### src/rtl/mult_pkg.sv
// Shared sizing defaults and shift-direction type for the sequential multiplier datapath.
package mult_pkg;

    localparam int DEF_IN_W    = 8;
    localparam int DEF_LEFT_W  = 14;
    localparam int DEF_RIGHT_W = 8;

    typedef enum logic {
        SHIFT_LEFT  = 1'b0,
        SHIFT_RIGHT = 1'b1
    } dir_e;

endpackage

### src/rtl/dir_shift_reg.sv
// Loadable one-direction logical shift register; load wins over shift_en, zero fill on shift.
module dir_shift_reg
    import mult_pkg::*;
#(
    parameter int   WIDTH = DEF_LEFT_W,
    parameter int   IN_W  = DEF_IN_W,
    parameter dir_e DIR   = SHIFT_LEFT
) (
    input  logic             clk,
    input  logic             rst,
    input  logic             load,
    input  logic             shift_en,
    input  logic [IN_W-1:0]  d_in,
    output logic [WIDTH-1:0] q
);

    generate
        if (WIDTH < IN_W) begin : g_width_check
            $error("dir_shift_reg: WIDTH must be >= IN_W");
        end
    endgenerate

    // Bits pushed out of either end are dropped, so repeated shifts saturate at zero.
    always_ff @(posedge clk or posedge rst) begin
        if (rst) begin
            q <= '0;
        end else if (load) begin
            q <= WIDTH'(d_in);
        end else if (shift_en) begin
            if (DIR == SHIFT_LEFT) begin
                q <= q << 1;
            end else begin
                q <= q >> 1;
            end
        end
    end

endmodule

### src/rtl/operand_shift_unit.sv
// Paired multiplicand/multiplier shifters with current-bit and done decode for the multiplier controller.
module operand_shift_unit
    import mult_pkg::*;
#(
    parameter int IN_W    = DEF_IN_W,
    parameter int LEFT_W  = DEF_LEFT_W,
    parameter int RIGHT_W = DEF_RIGHT_W
) (
    input  logic               clk,
    input  logic               rst,
    input  logic [IN_W-1:0]    left_in,
    input  logic [IN_W-1:0]    right_in,
    input  logic               load,
    input  logic               shift_en,
    output logic [LEFT_W-1:0]  left_out,
    output logic [RIGHT_W-1:0] right_out,
    output logic               right_lsb,
    output logic               right_zero
);

    // load and shift_en are level commands sampled every rising edge; there is no handshake.
    dir_shift_reg #(
        .WIDTH (LEFT_W),
        .IN_W  (IN_W),
        .DIR   (SHIFT_LEFT)
    ) u_left (
        .clk      (clk),
        .rst      (rst),
        .load     (load),
        .shift_en (shift_en),
        .d_in     (left_in),
        .q        (left_out)
    );

    dir_shift_reg #(
        .WIDTH (RIGHT_W),
        .IN_W  (IN_W),
        .DIR   (SHIFT_RIGHT)
    ) u_right (
        .clk      (clk),
        .rst      (rst),
        .load     (load),
        .shift_en (shift_en),
        .d_in     (right_in),
        .q        (right_out)
    );

    assign right_lsb  = right_out[0];
    assign right_zero = (right_out == '0);

endmodule

### config.mk
export PLATFORM = asap7
export DESIGN_NAME = operand_shift_unit
export DESIGN_NICKNAME = d
export VERILOG_FILES = /design/src/rtl/mult_pkg.sv /design/src/rtl/dir_shift_reg.sv /design/src/rtl/operand_shift_unit.sv
export SDC_FILE = /design/constraint.sdc
export NUM_CORES = 1
export LEC_CHECK = 0
export BUFFER_PORTS_ARGS = -buffer_cell BUFx4_ASAP7_75t_R
export CAP_MARGIN = 25
export CORE_MARGIN = 1
export CORE_UTILIZATION = 46
export CORNER = BC
export DETAILED_ROUTE_END_ITERATION = 6
export PLACE_DENSITY = 0.77
export SKIP_CTS_REPAIR_TIMING = 1
export SLEW_MARGIN = 20
export SYNTH_ARGS = -nofsm -noshare
export SYNTH_HDL_FRONTEND = slang
export SYNTH_SLANG_ARGS = --single-unit
export TNS_END_PERCENT = 20
### constraint.sdc
# times in ps, capacitances in fF
create_clock -name clk -period 100 [get_ports clk]
set_input_delay 10 -clock clk [delete_from_list [all_inputs] [get_ports clk]]
set_output_delay 10 -clock clk [all_outputs]
set_load 2 [all_outputs]
After elaboration in Yosys (flattened, before gate mapping)
Cells that the tools add are included.
- add/subtract/negate cells: 0
- $mul: 0
- divide/modulo/power cells: 0
- order comparisons: 0
- eq/ne operators: 0
- shift operators: 0
- multiplexer cells: 4
- bitwise operators: 0
- reduce and logical (&&, ||, !) cells: 2
- operator list (cell ; number):
    14-bit two-way mux ; 2
    8-bit two-way mux ; 2
    8-bit logical NOT ; 1
    2-bit nonzero test ; 1
- register bits after elaboration: 22
- latch bits: 0
- memory bits (writable): 0
- memory bits (read-only): 0
- bits of input ports: 20
- output and inout port bits: 24
- logic and storage cells: 8
- memories: 0

Depth between registers and ports, before layout
Gate-level depths: netlist (run 1).
- depth after elaboration: 2
- mapped depth: 5
- gate-level depth less buffers: 3

Modules after synthesis
A second synthesis (run 1) with hierarchy kept.
- cell total of the unflattened synthesis: 118
- area total of the unflattened synthesis: 16.738 um^2
- by module, submodules not included (module ; instances ; cells each ; area each (um^2) ; sequential area each (um^2)):
    dir_shift_reg at u_left ; 1 ; 70 ; 10.148 ; 5.307
    dir_shift_reg at u_right ; 1 ; 44 ; 6.226 ; 3.033
    operand_shift_unit ; 1 ; 4 ; 0.364 ; 0.000

Worst setup path after synthesis (run 1)
OpenSTA, ideal clock, no wires.
- kind: register to output
- start point: reg u_right.q[4]
- end point: out right_zero
- arrival time: 99.4 ps
- data required time: 90.0 ps
- slack: -9.4 ps
- cell stages (with the launch flop): 3
- path buffers: 0
- path through: DFFASRHQNx1 AND4x1 AND5x1
- word-level cells in the longest chain between the ends: 1
- ends and longest elaborated chain (element ; line ; source):
    start, declared ; dir_shift_reg.sv:14 ; output logic [WIDTH-1:0] q
    start signal, assigned ; dir_shift_reg.sv:28 ; q <= WIDTH'(d_in);
    start signal, assigned ; dir_shift_reg.sv:31 ; q <= q << 1;
    start signal, assigned ; dir_shift_reg.sv:33 ; q <= q >> 1;
    8-bit logical NOT ; operand_shift_unit.sv:49 ; assign right_zero = (right_out == '0);
    end, declared ; operand_shift_unit.sv:18 ; output logic right_zero
Every way passes these cells.

Worst setup path after layout (run 1)
- start point: reg u_right.q[5]
- end point: out right_zero
The elaborated chain is that of the path after synthesis.

==> out/metrics.yaml, run 1 <==
status: "finished with violations"
violations: "setup timing"
yosysSeqAreaShare_pct: 50.22
hold_viol_final: 0
grt_setup_unrepaired: "yes"
hold_slack_ps: 1.400
regArea_um2: 8.340
wl_um: 364
min_period_over_period_pct: 157.6
io_buffers: 43
cts_tree: "built"
synthesis.area_um2: 16.61
cts.htree.levels: 1
std_cell_rows: 21
drt-initial-drc-count: 10
syn_inst: 116
vias_per_cell: 5.550
synthFlopType: "DFFASRHQNx1"
worstPathArrival_ps: 148
synthArstFlopShare_pct: 100.0
clockBufferDepth: 2
fin_nets: 231
clock.fmax_mhz: 6345
fin_setup_tns_ps: -765.4
synth_cell_type_count: 16
cts.clk_slew.worst_paths_ps: 26
synth_top_area_cell: "DFFASRHQNx1"
crit_type: "reg -> out"
tightest_slew_ps: 50.72
dieArea_um2: 64.13
power.total_uw: 751.1
fp.dieW_um: 8.008
timing.slew.headroom_pct: 84.15
cts_sinks: 22
p_leak_nw: 13.29
gp_congestion: 0.5010
start_kind: "flip-flop"
dr.pass1.iters: 2
power_density_nw_per_um2: 28890
synthTopCellsByArea: "DFFASRHQNx1 (50%), OA211x2 (14%), NAND2x1 (11%), AO21x2 (7.4%), INVx1 (6.1%)"
multi_input_area_um2: 6.138
wl_m2_um: 127
finalSetupViolCount: 39
min_period_ps: 157.6
ctsRootBufferMaster: "BUFx2"
required_ps: 90
num_vias: 1393
antenna_cells: 0
yosysMostFrequentCell: "INVx1"
wl_m3_um: 182
place_hpwl_um: 263.3
ir_drop_mv: 8.593
start_util_pct: 49.31
avgSynthCellArea_um2: 0.1432
ys_ff_latch: 22
io-pin-count: 44
route.detailed.drc: 0
grt_pass1_vias: 1278
cts_buffers: 3
grt_max_degree: 23
use_m4_pct: 2.640
top_usage_layer: "M2"
critPathMaxFanout: 2
ant_nets: 0
clock_latency_ps: 34
drv_slew: 0
grt_pass1_wl_um: 564
wl_per_cell_um: 1.450
fin_worst_skew_ps: 2.422
fin_ws_ps: -57.60
area_growth_pct: 56.54
synthTopCellsByCount: "INVx1 (23), DFFASRHQNx1 (22), NAND2x1 (20), OA211x2 (20), AO21x2 (12)"
holdCritPathClass: "in -> reg"
core_um2: 33.68
fillers: 180
cp-end-kind: "output port"
wl_m4_um: 35
gr-total-overflow: 0
drive_above_1_share_pct: 58.37
m2_usage_pct: 13.99
grt_usage_pct: 6.695
die_h_um: 8.008
drv_cap: 0
ys.warnings.count: 1
yosys.area.top_type_share_pct: 50.22
use_m3_pct: 13.01
[cells in the final DEF, fill, tap and decap left out]
master	n
DFFASRHQNx1	22
TIEHIx1	22
NAND2x1	20
OA211x2	20
BUFx2	20
BUFx4	19
INVx1	17
BUFx4f	16
BUFx3	15
AO21x2	12
BUFx6f	11
INVx2	7
OAI21x1	2
OA21x2	2
AO21x1	2
AND4x1	1
AND5x1	1
[final cells by class]
cell class | count | area share (%)
Clock buffer | 3 | 0.8413
Inverter | 24 | 4.431
Multi-Input combinational cell | 60 | 23.61
Sequential cell | 22 | 32.08
Tap cell | 42 | 4.711
Tie cell | 22 | 3.702
Timing Repair Buffer | 78 | 30.62
[stage by stage]
step                      instance area (um^2)  cells  setup WS [ps]  util [%]
after CTS                                23.65    229         -60.79     70.22
after global routing                     26.00    251         -61.42     77.19
after detailed placement                 23.43    226         -19.93     69.57
after floorplan                          17.53    137         -7.184         -
after global placement                   23.43    226         -18.22     69.57
final                                    26.00    251         -57.60     77.19
[final timing paths]
kind	from	end	slack [ps]	depth (start not counted)
worst max-delay path	u_right.q[5]	right_zero	-58	3
worst min-delay path	left_in[7]	u_left.q[7]	1	3
worst min register to register	u_left.q[13]	u_left.q[13]	57	2
max in group asynchronous	rst	u_left.q[1]	76	4
worst max register to register	u_right.q[3]	u_right.q[2]	-25	5
min in group asynchronous	rst	u_left.q[12]	9	4
[critical path: stages, from the launching register on]
cell	delay, ps
DFFASRHQNx1	46
AND4x1	24
AND5x1	29
BUFx4f	14
[routing by layer]
metal	vias up	part of all wire (%)
M6	0	0
M3	95	50
M7	-	0
M5	0	5.5
M1	541	-
M4	26	9.6
M2	731	35
[where the power goes]
group	total, mW	switching [mW]	internal (mW)
Sequential	0.309	0.0214	0.288
Clock	0.137	0.0958	0.0413
Combinational	0.305	0.125	0.180
[state kept, by name, summed over array words and instances (netlist names)]
register / flops
u_left.q: 14
u_right.q: 8
[cell families after synthesis]
logic type             synth area share [%]
other                                0.2634
DFF                                   50.22
buffers and inverters                 12.55
and+or+nand+nor                       11.85
AOI/OAI and AO/OA                     25.11
Note: power is estimated with default switching activity, not from simulation.
==> run 2, diff against run 1 <==
--- a/config.mk
+++ b/config.mk
@@ -8,10 +8,10 @@
 export BUFFER_PORTS_ARGS = -buffer_cell BUFx4_ASAP7_75t_R
 export CAP_MARGIN = 25
 export CORE_MARGIN = 1
-export CORE_UTILIZATION = 46
+export CORE_UTILIZATION = 51
 export CORNER = BC
 export DETAILED_ROUTE_END_ITERATION = 6
-export PLACE_DENSITY = 0.77
+export PLACE_DENSITY = 0.81
 export SKIP_CTS_REPAIR_TIMING = 1
 export SLEW_MARGIN = 20
 export SYNTH_ARGS = -nofsm -noshare
==> constraint.sdc (replaced) <==
# times in ps, capacitances in fF
create_clock -name clk -period 180 [get_ports clk]
set_input_delay 18 -clock clk [delete_from_list [all_inputs] [get_ports clk]]
set_output_delay 18 -clock clk [all_outputs]
set_load 2 [all_outputs]
==> out/metrics.yaml, run 2 (same netlist as run 1, synthesis figures left out) <==
status: "complete, no violations"  # was finished with violations
place_hpwl_um: 235.4  # was 263.3 um
path_buf_inv: 1  # unchanged
p_leak_nw: 11.34  # was 13.29 nW
required_ps: 162  # was 90 ps
top_register: "u_left.q"  # unchanged
cts.htree.levels: 1  # unchanged
m2_usage_pct: 15.27  # was 13.99%
start_util_pct: 54.24  # was 49.31%
timing.slew.headroom_pct: 57.68  # was 84.15%
cts_buffers: 3  # unchanged
hold_viol_final: 0  # unchanged
cts_tree: "built"  # unchanged
tightest_slew_ps: 135.4  # was 50.72 ps
grt_pass1_vias: 1204  # was 1,278
clockBufferDepth: 2  # unchanged
wl_m2_um: 117  # was 127 um
wl_um: 343  # was 364 um
wl_m3_um: 163  # was 182 um
top_usage_layer: "M2"  # unchanged
clock.fmax_mhz: 5793
num_vias: 1305  # was 1,393
grt_usage_pct: 7.045  # was 6.695%
min_period_ps: 172.6
io-pin-count: 44  # unchanged
clock_latency_ps: 35  # was 34 ps
holdCritPathClass: "in -> reg"  # unchanged
min_period_over_period_pct: 95.89
ant_nets: 0  # unchanged
fp.dieW_um: 7.706  # was 8.008 um
fin_cells: 234  # was 251
use_m3_pct: 13.10  # was 13.01%
final_common_cell: "BUFx4"
drv_cap: 0  # unchanged
core_um2: 30.62  # was 33.68 um^2
drv_slew: 0  # unchanged
fin_setup_tns_ps: 0  # was -765.4 ps
grt_pass1_wl_um: 539  # was 564 um
cp-end-kind: "output port"  # unchanged
vias_per_cell: 5.577  # was 5.550
cts.clk_slew.worst_paths_ps: 29  # was 26 ps
die_h_um: 7.706  # was 8.008 um
fin_worst_skew_ps: 3.298  # was 2.422 ps
drive_above_1_share_pct: 52.06  # was 58.37%
final_cell_mix: "BUFx4 (42), INVx1 (23), DFFASRHQNx1 (22), TIEHIx1 (22)"  # was DFFASRHQNx1 (22), TIEHIx1 (22), NAND2x1 (20), OA211x2 (20), BUFx2 (20)
fin_nets: 215  # was 231
gp_congestion: 0.4819  # was 0.5010
dp_cells: 211  # was 226
use_m4_pct: 3.083  # was 2.640%
dr.pass1.iters: 2  # unchanged
antenna_cells: 0  # unchanged
grt_max_degree: 43  # was 23
cp_slowest_cell: "DFFASRHQNx1"  # unchanged
critPathMaxFanout: 3  # was 2
area_growth_pct: 43.28  # was 56.54%
std_cell_rows: 20  # was 21
grt_setup_unrepaired: "no"  # was yes
crit_type: "reg -> out"  # unchanged
crit_family: "simple AND/OR/NAND/NOR gates"  # unchanged
wl_m4_um: 37  # was 35 um
largest_reg_flops: 14  # unchanged
ir_drop_mv: 9.680  # was 8.593 mV
dieArea_um2: 59.38  # was 64.13 um^2
power_density_nw_per_um2: 16700  # was 28,890 nW/um^2
route.detailed.drc: 0  # unchanged
path_cells: "AND4x1 -> AND5x1 -> BUFx4f"  # unchanged
wl_per_cell_um: 1.466  # was 1.450 um
top_regs: "u_left.q: 14 flops, u_right.q: 8 flops"  # unchanged
worstPathArrival_ps: 155  # was 148 ps
io_buffers: 43  # unchanged
finalSetupViolCount: 0  # was 39
start_kind: "flip-flop"  # unchanged
gr-total-overflow: 0  # unchanged
ctsRootBufferMaster: "BUFx2"  # unchanged
cp_slowest_stage_delay_ps: 50  # was 46 ps
drt-initial-drc-count: 45  # was 10
cts_sinks: 22  # unchanged
run 2: cell types whose count changed in the layout (fill, tap and decap cells not counted):
| cell | change |
|---|---|
| INVx2 | -6 |
| BUFx4 | +23 |
| BUFx4f | -15 |
| INVx1 | +6 |
| BUFx6f | -11 |
| BUFx2 | -1 |
| INVx3 | +1 |
| BUFx3 | -12 |
run 2: worst min-delay path: cells and delay by family:
kind | cells | cell delay, ps
AOI/OAI and AO/OA | 1 | 14
buffers and inverters | 2 | 27
run 2: cell type report:
type | instances | area, um^2
clock inverter | 1 | 0.07290
timing repair buffer | 62 | 5.832
tap | 40 | 1.166
sequential | 22 | 8.340
fill | 154 | 6.823
inverter | 24 | 1.064
clock buffer | 3 | 0.2187
tie | 22 | 0.9623
multi-input combinational | 60 | 6.138
run 2: metrics by stage:
stage	area, um^2	setup WS (ps)	hold WS (ps)	power, mW	util (%)
after floorplan	17.53	62.55	20.30	0.2598	-
final	23.79	7.391	7.994	0.3974	77.71
after global placement	22.06	45.27	37.56	0.3055	72.05
after global routing	23.79	3.414	6.832	0.4099	77.71
after CTS	22.35	2.265	-4.075	0.3884	73.00
after detailed placement	22.06	44.27	37.77	0.3065	72.05
run 2: power breakdown:
part	internal [mW]	switching, mW
Combinational	0.0815	0.0586
Sequential	0.160	0.0140
Clock	0.0259	0.0574
run 2: path summary, 6_finish.rpt:
kind	start	end	slack (ps)	depth (start not counted)
worst min register to register	u_left.q[13]	u_left.q[13]	55	2
worst max register to register	u_right.q[3]	u_right.q[2]	62	4
worst max-delay path	u_right.q[5]	right_zero	7	3
max in group asynchronous	rst	u_right.q[0]	140	2
min in group asynchronous	rst	u_left.q[13]	16	2
worst min-delay path	left_in[7]	u_left.q[7]	8	3
run 2: routing by layer:
metal | share of wire, % | vias to the layer above
M4 | 11 | 27
M6 | 0 | 0
M5 | 7.0 | 0
M3 | 48 | 77
M2 | 34 | 691
M1 | - | 510
M7 | 0 | -
==> run 3, diff against run 2 <==
--- a/config.mk
+++ b/config.mk
@@ -11,7 +11,7 @@
 export CORE_UTILIZATION = 51
 export CORNER = BC
 export DETAILED_ROUTE_END_ITERATION = 6
-export PLACE_DENSITY = 0.81
+export PLACE_DENSITY_LB_ADDON = 0.2
 export SKIP_CTS_REPAIR_TIMING = 1
 export SLEW_MARGIN = 20
 export SYNTH_ARGS = -nofsm -noshare
==> out/metrics.yaml, run 3 (same netlist as run 1, synthesis figures left out) <==
status: "complete, no violations"  # unchanged
ctsRootBufferMaster: "BUFx2"  # unchanged
p_leak_nw: 10.93  # was 11.34 nW
std_cell_rows: 20  # unchanged
final_cell_area_um2: 23.23  # was 23.79 um^2
cts_tree: "built"  # unchanged
placed_area_um2: 22.06  # unchanged
holdCritStartpoint: "right_in[1]"  # was left_in[7]
fin_cells: 227  # was 234
drv_cap: 0  # unchanged
clockBufferDepth: 2  # unchanged
worstPathArrival_ps: 158  # was 155 ps
dieArea_um2: 59.38  # unchanged
critPathLaunch: "u_right.q[6]"  # was u_right.q[5]
fin_setup_tns_ps: 0  # unchanged
io-pin-count: 44  # unchanged
hold_viol_final: 0  # unchanged
place_hpwl_um: 237.7  # was 235.4 um
cts_sinks: 22  # unchanged
cp-end-kind: "output port"  # unchanged
top_register: "u_left.q"  # unchanged
wl_um: 321  # was 343 um
largest_reg_flops: 14  # unchanged
dr.pass1.iters: 3  # was 2
clock.fmax_mhz: 5690  # was 5793 MHz
io_buffers: 43  # unchanged
drive_above_1_share_pct: 50.27  # was 52.06%
num_vias: 1306  # was 1,305
regArea_um2: 8.340  # unchanged
holdCritPathClass: "in -> reg"  # unchanged
clock_latency_ps: 34  # was 35 ps
cts_buffers: 3  # unchanged
cts.clk_slew.worst_paths_ps: 25  # was 29 ps
final_cell_mix: "BUFx4 (43), INVx1 (23), DFFASRHQNx1 (22), TIEHIx1 (22)"  # was BUFx4 (42), INVx1 (23), DFFASRHQNx1 (22), TIEHIx1 (22)
cts.htree.levels: 1  # unchanged
fp.dieW_um: 7.706  # unchanged
grt_pass1_wl_um: 516  # was 539 um
min_period_over_period_pct: 97.63  # was 95.89%
start_kind: "flip-flop"  # unchanged
drv_slew: 0  # unchanged
die_h_um: 7.706  # unchanged
area_growth_pct: 39.86  # was 43.28%
timing.slew.headroom_pct: 58.27  # was 57.68%
ant_nets: 0  # unchanged
min_path_cells: 2  # was 3
wl_per_cell_um: 1.414  # was 1.466 um
grt_max_degree: 43  # unchanged
required_ps: 162  # about the same
gr-total-overflow: 0  # unchanged
critPathMaxFanout: 3  # unchanged
grt_pass1_vias: 1176  # was 1,204
fin_worst_skew_ps: 2.222  # was 3.298 ps
dp_cells: 211  # unchanged
fillers: 161  # was 154
fin_ws_ps: 4.263  # was 7.391 ps
r2r-start: "u_right.q[7]"  # was u_right.q[3]
top_regs: "u_left.q: 14 flops, u_right.q: 8 flops"  # unchanged
antenna_cells: 0  # unchanged
drt-initial-drc-count: 35  # was 45
grt_setup_unrepaired: "no"  # unchanged
power.total_uw: 383.9  # was 397.4 uW
fin_nets: 209  # was 215
start_util_pct: 54.24  # unchanged
power_density_nw_per_um2: 16530  # was 16,700 nW/um^2
crit_type: "reg -> out"  # unchanged
core_um2: 30.62  # unchanged
min_period_ps: 175.7  # was 172.6 ps
ir_drop_mv: 10.69  # was 9.680 mV
gp_congestion: 0.4927  # was 0.4819
grt_usage_pct: 6.723  # was 7.045%
reg2reg_setup_slack_ps: 64  # was 62 ps
holdPathEnd: "u_right.q[1]"  # was u_left.q[7]
pre_cts_slack_ps: 44.72  # was 44.27 ps
finalSetupViolCount: 0  # unchanged
r2r_cells: 3  # was 4
vias_per_cell: 5.753  # was 5.577
final_common_cell: "BUFx4"  # unchanged
multi_input_area_um2: 6.138  # unchanged
tightest_slew_ps: 133.5  # was 135.4 ps
r2r_end: "u_right.q[6]"  # was u_right.q[2]
route.detailed.drc: 0  # unchanged
run 3: how the worst max path moves through the flow:
stage                  to  slack, ps  depth (start not counted)
3_3_place_gp   right_zero         45                          3
5_1_grt        right_zero      0.008                          3
3_5_place_dp   right_zero         45                          3
4_1_cts        right_zero          4                          3
6_report       right_zero          4                          3
2_1_floorplan  right_zero         63                          2
run 3: cell type report:
class | instances | area share (%)
tie cells | 22 | 4.143
flip-flops and latches | 22 | 35.91
inverters | 24 | 4.583
repair buffers | 56 | 22.98
well taps | 40 | 5.022
clock buffers | 3 | 0.9416
multi-input cells | 60 | 26.43
run 3: where the power goes:
group | internal (mW) | switching [mW]
Combinational | 0.0774 | 0.0563
Sequential | 0.160 | 0.0143
Clock | 0.0229 | 0.0529
Total | 0.260 | 0.124
run 3: critical path, cell delays in order (launching register included):
cell and delay [ps]:
DFFASRHQNx1 51, AND4x1 24, AND5x1 30, BUFx4 19
run 3: layer usage:
metal	vias to the layer above	GRT usage [%]	routed length (um)
M6	0	0	0
M3	97	12.19	148
M2	691	15.12	110
M1	497	-	-
M5	0	3.004	21
M7	-	0	0
M4	21	3.013	39
run 3: through the flow:
step	utilization, %	hold slack (ps)
finish	75.86	1.490
global route	75.86	0.06977
CTS	72.76	-1.548
detailed placement	72.05	37.90
global placement	72.05	37.56
floorplan	-	20.30
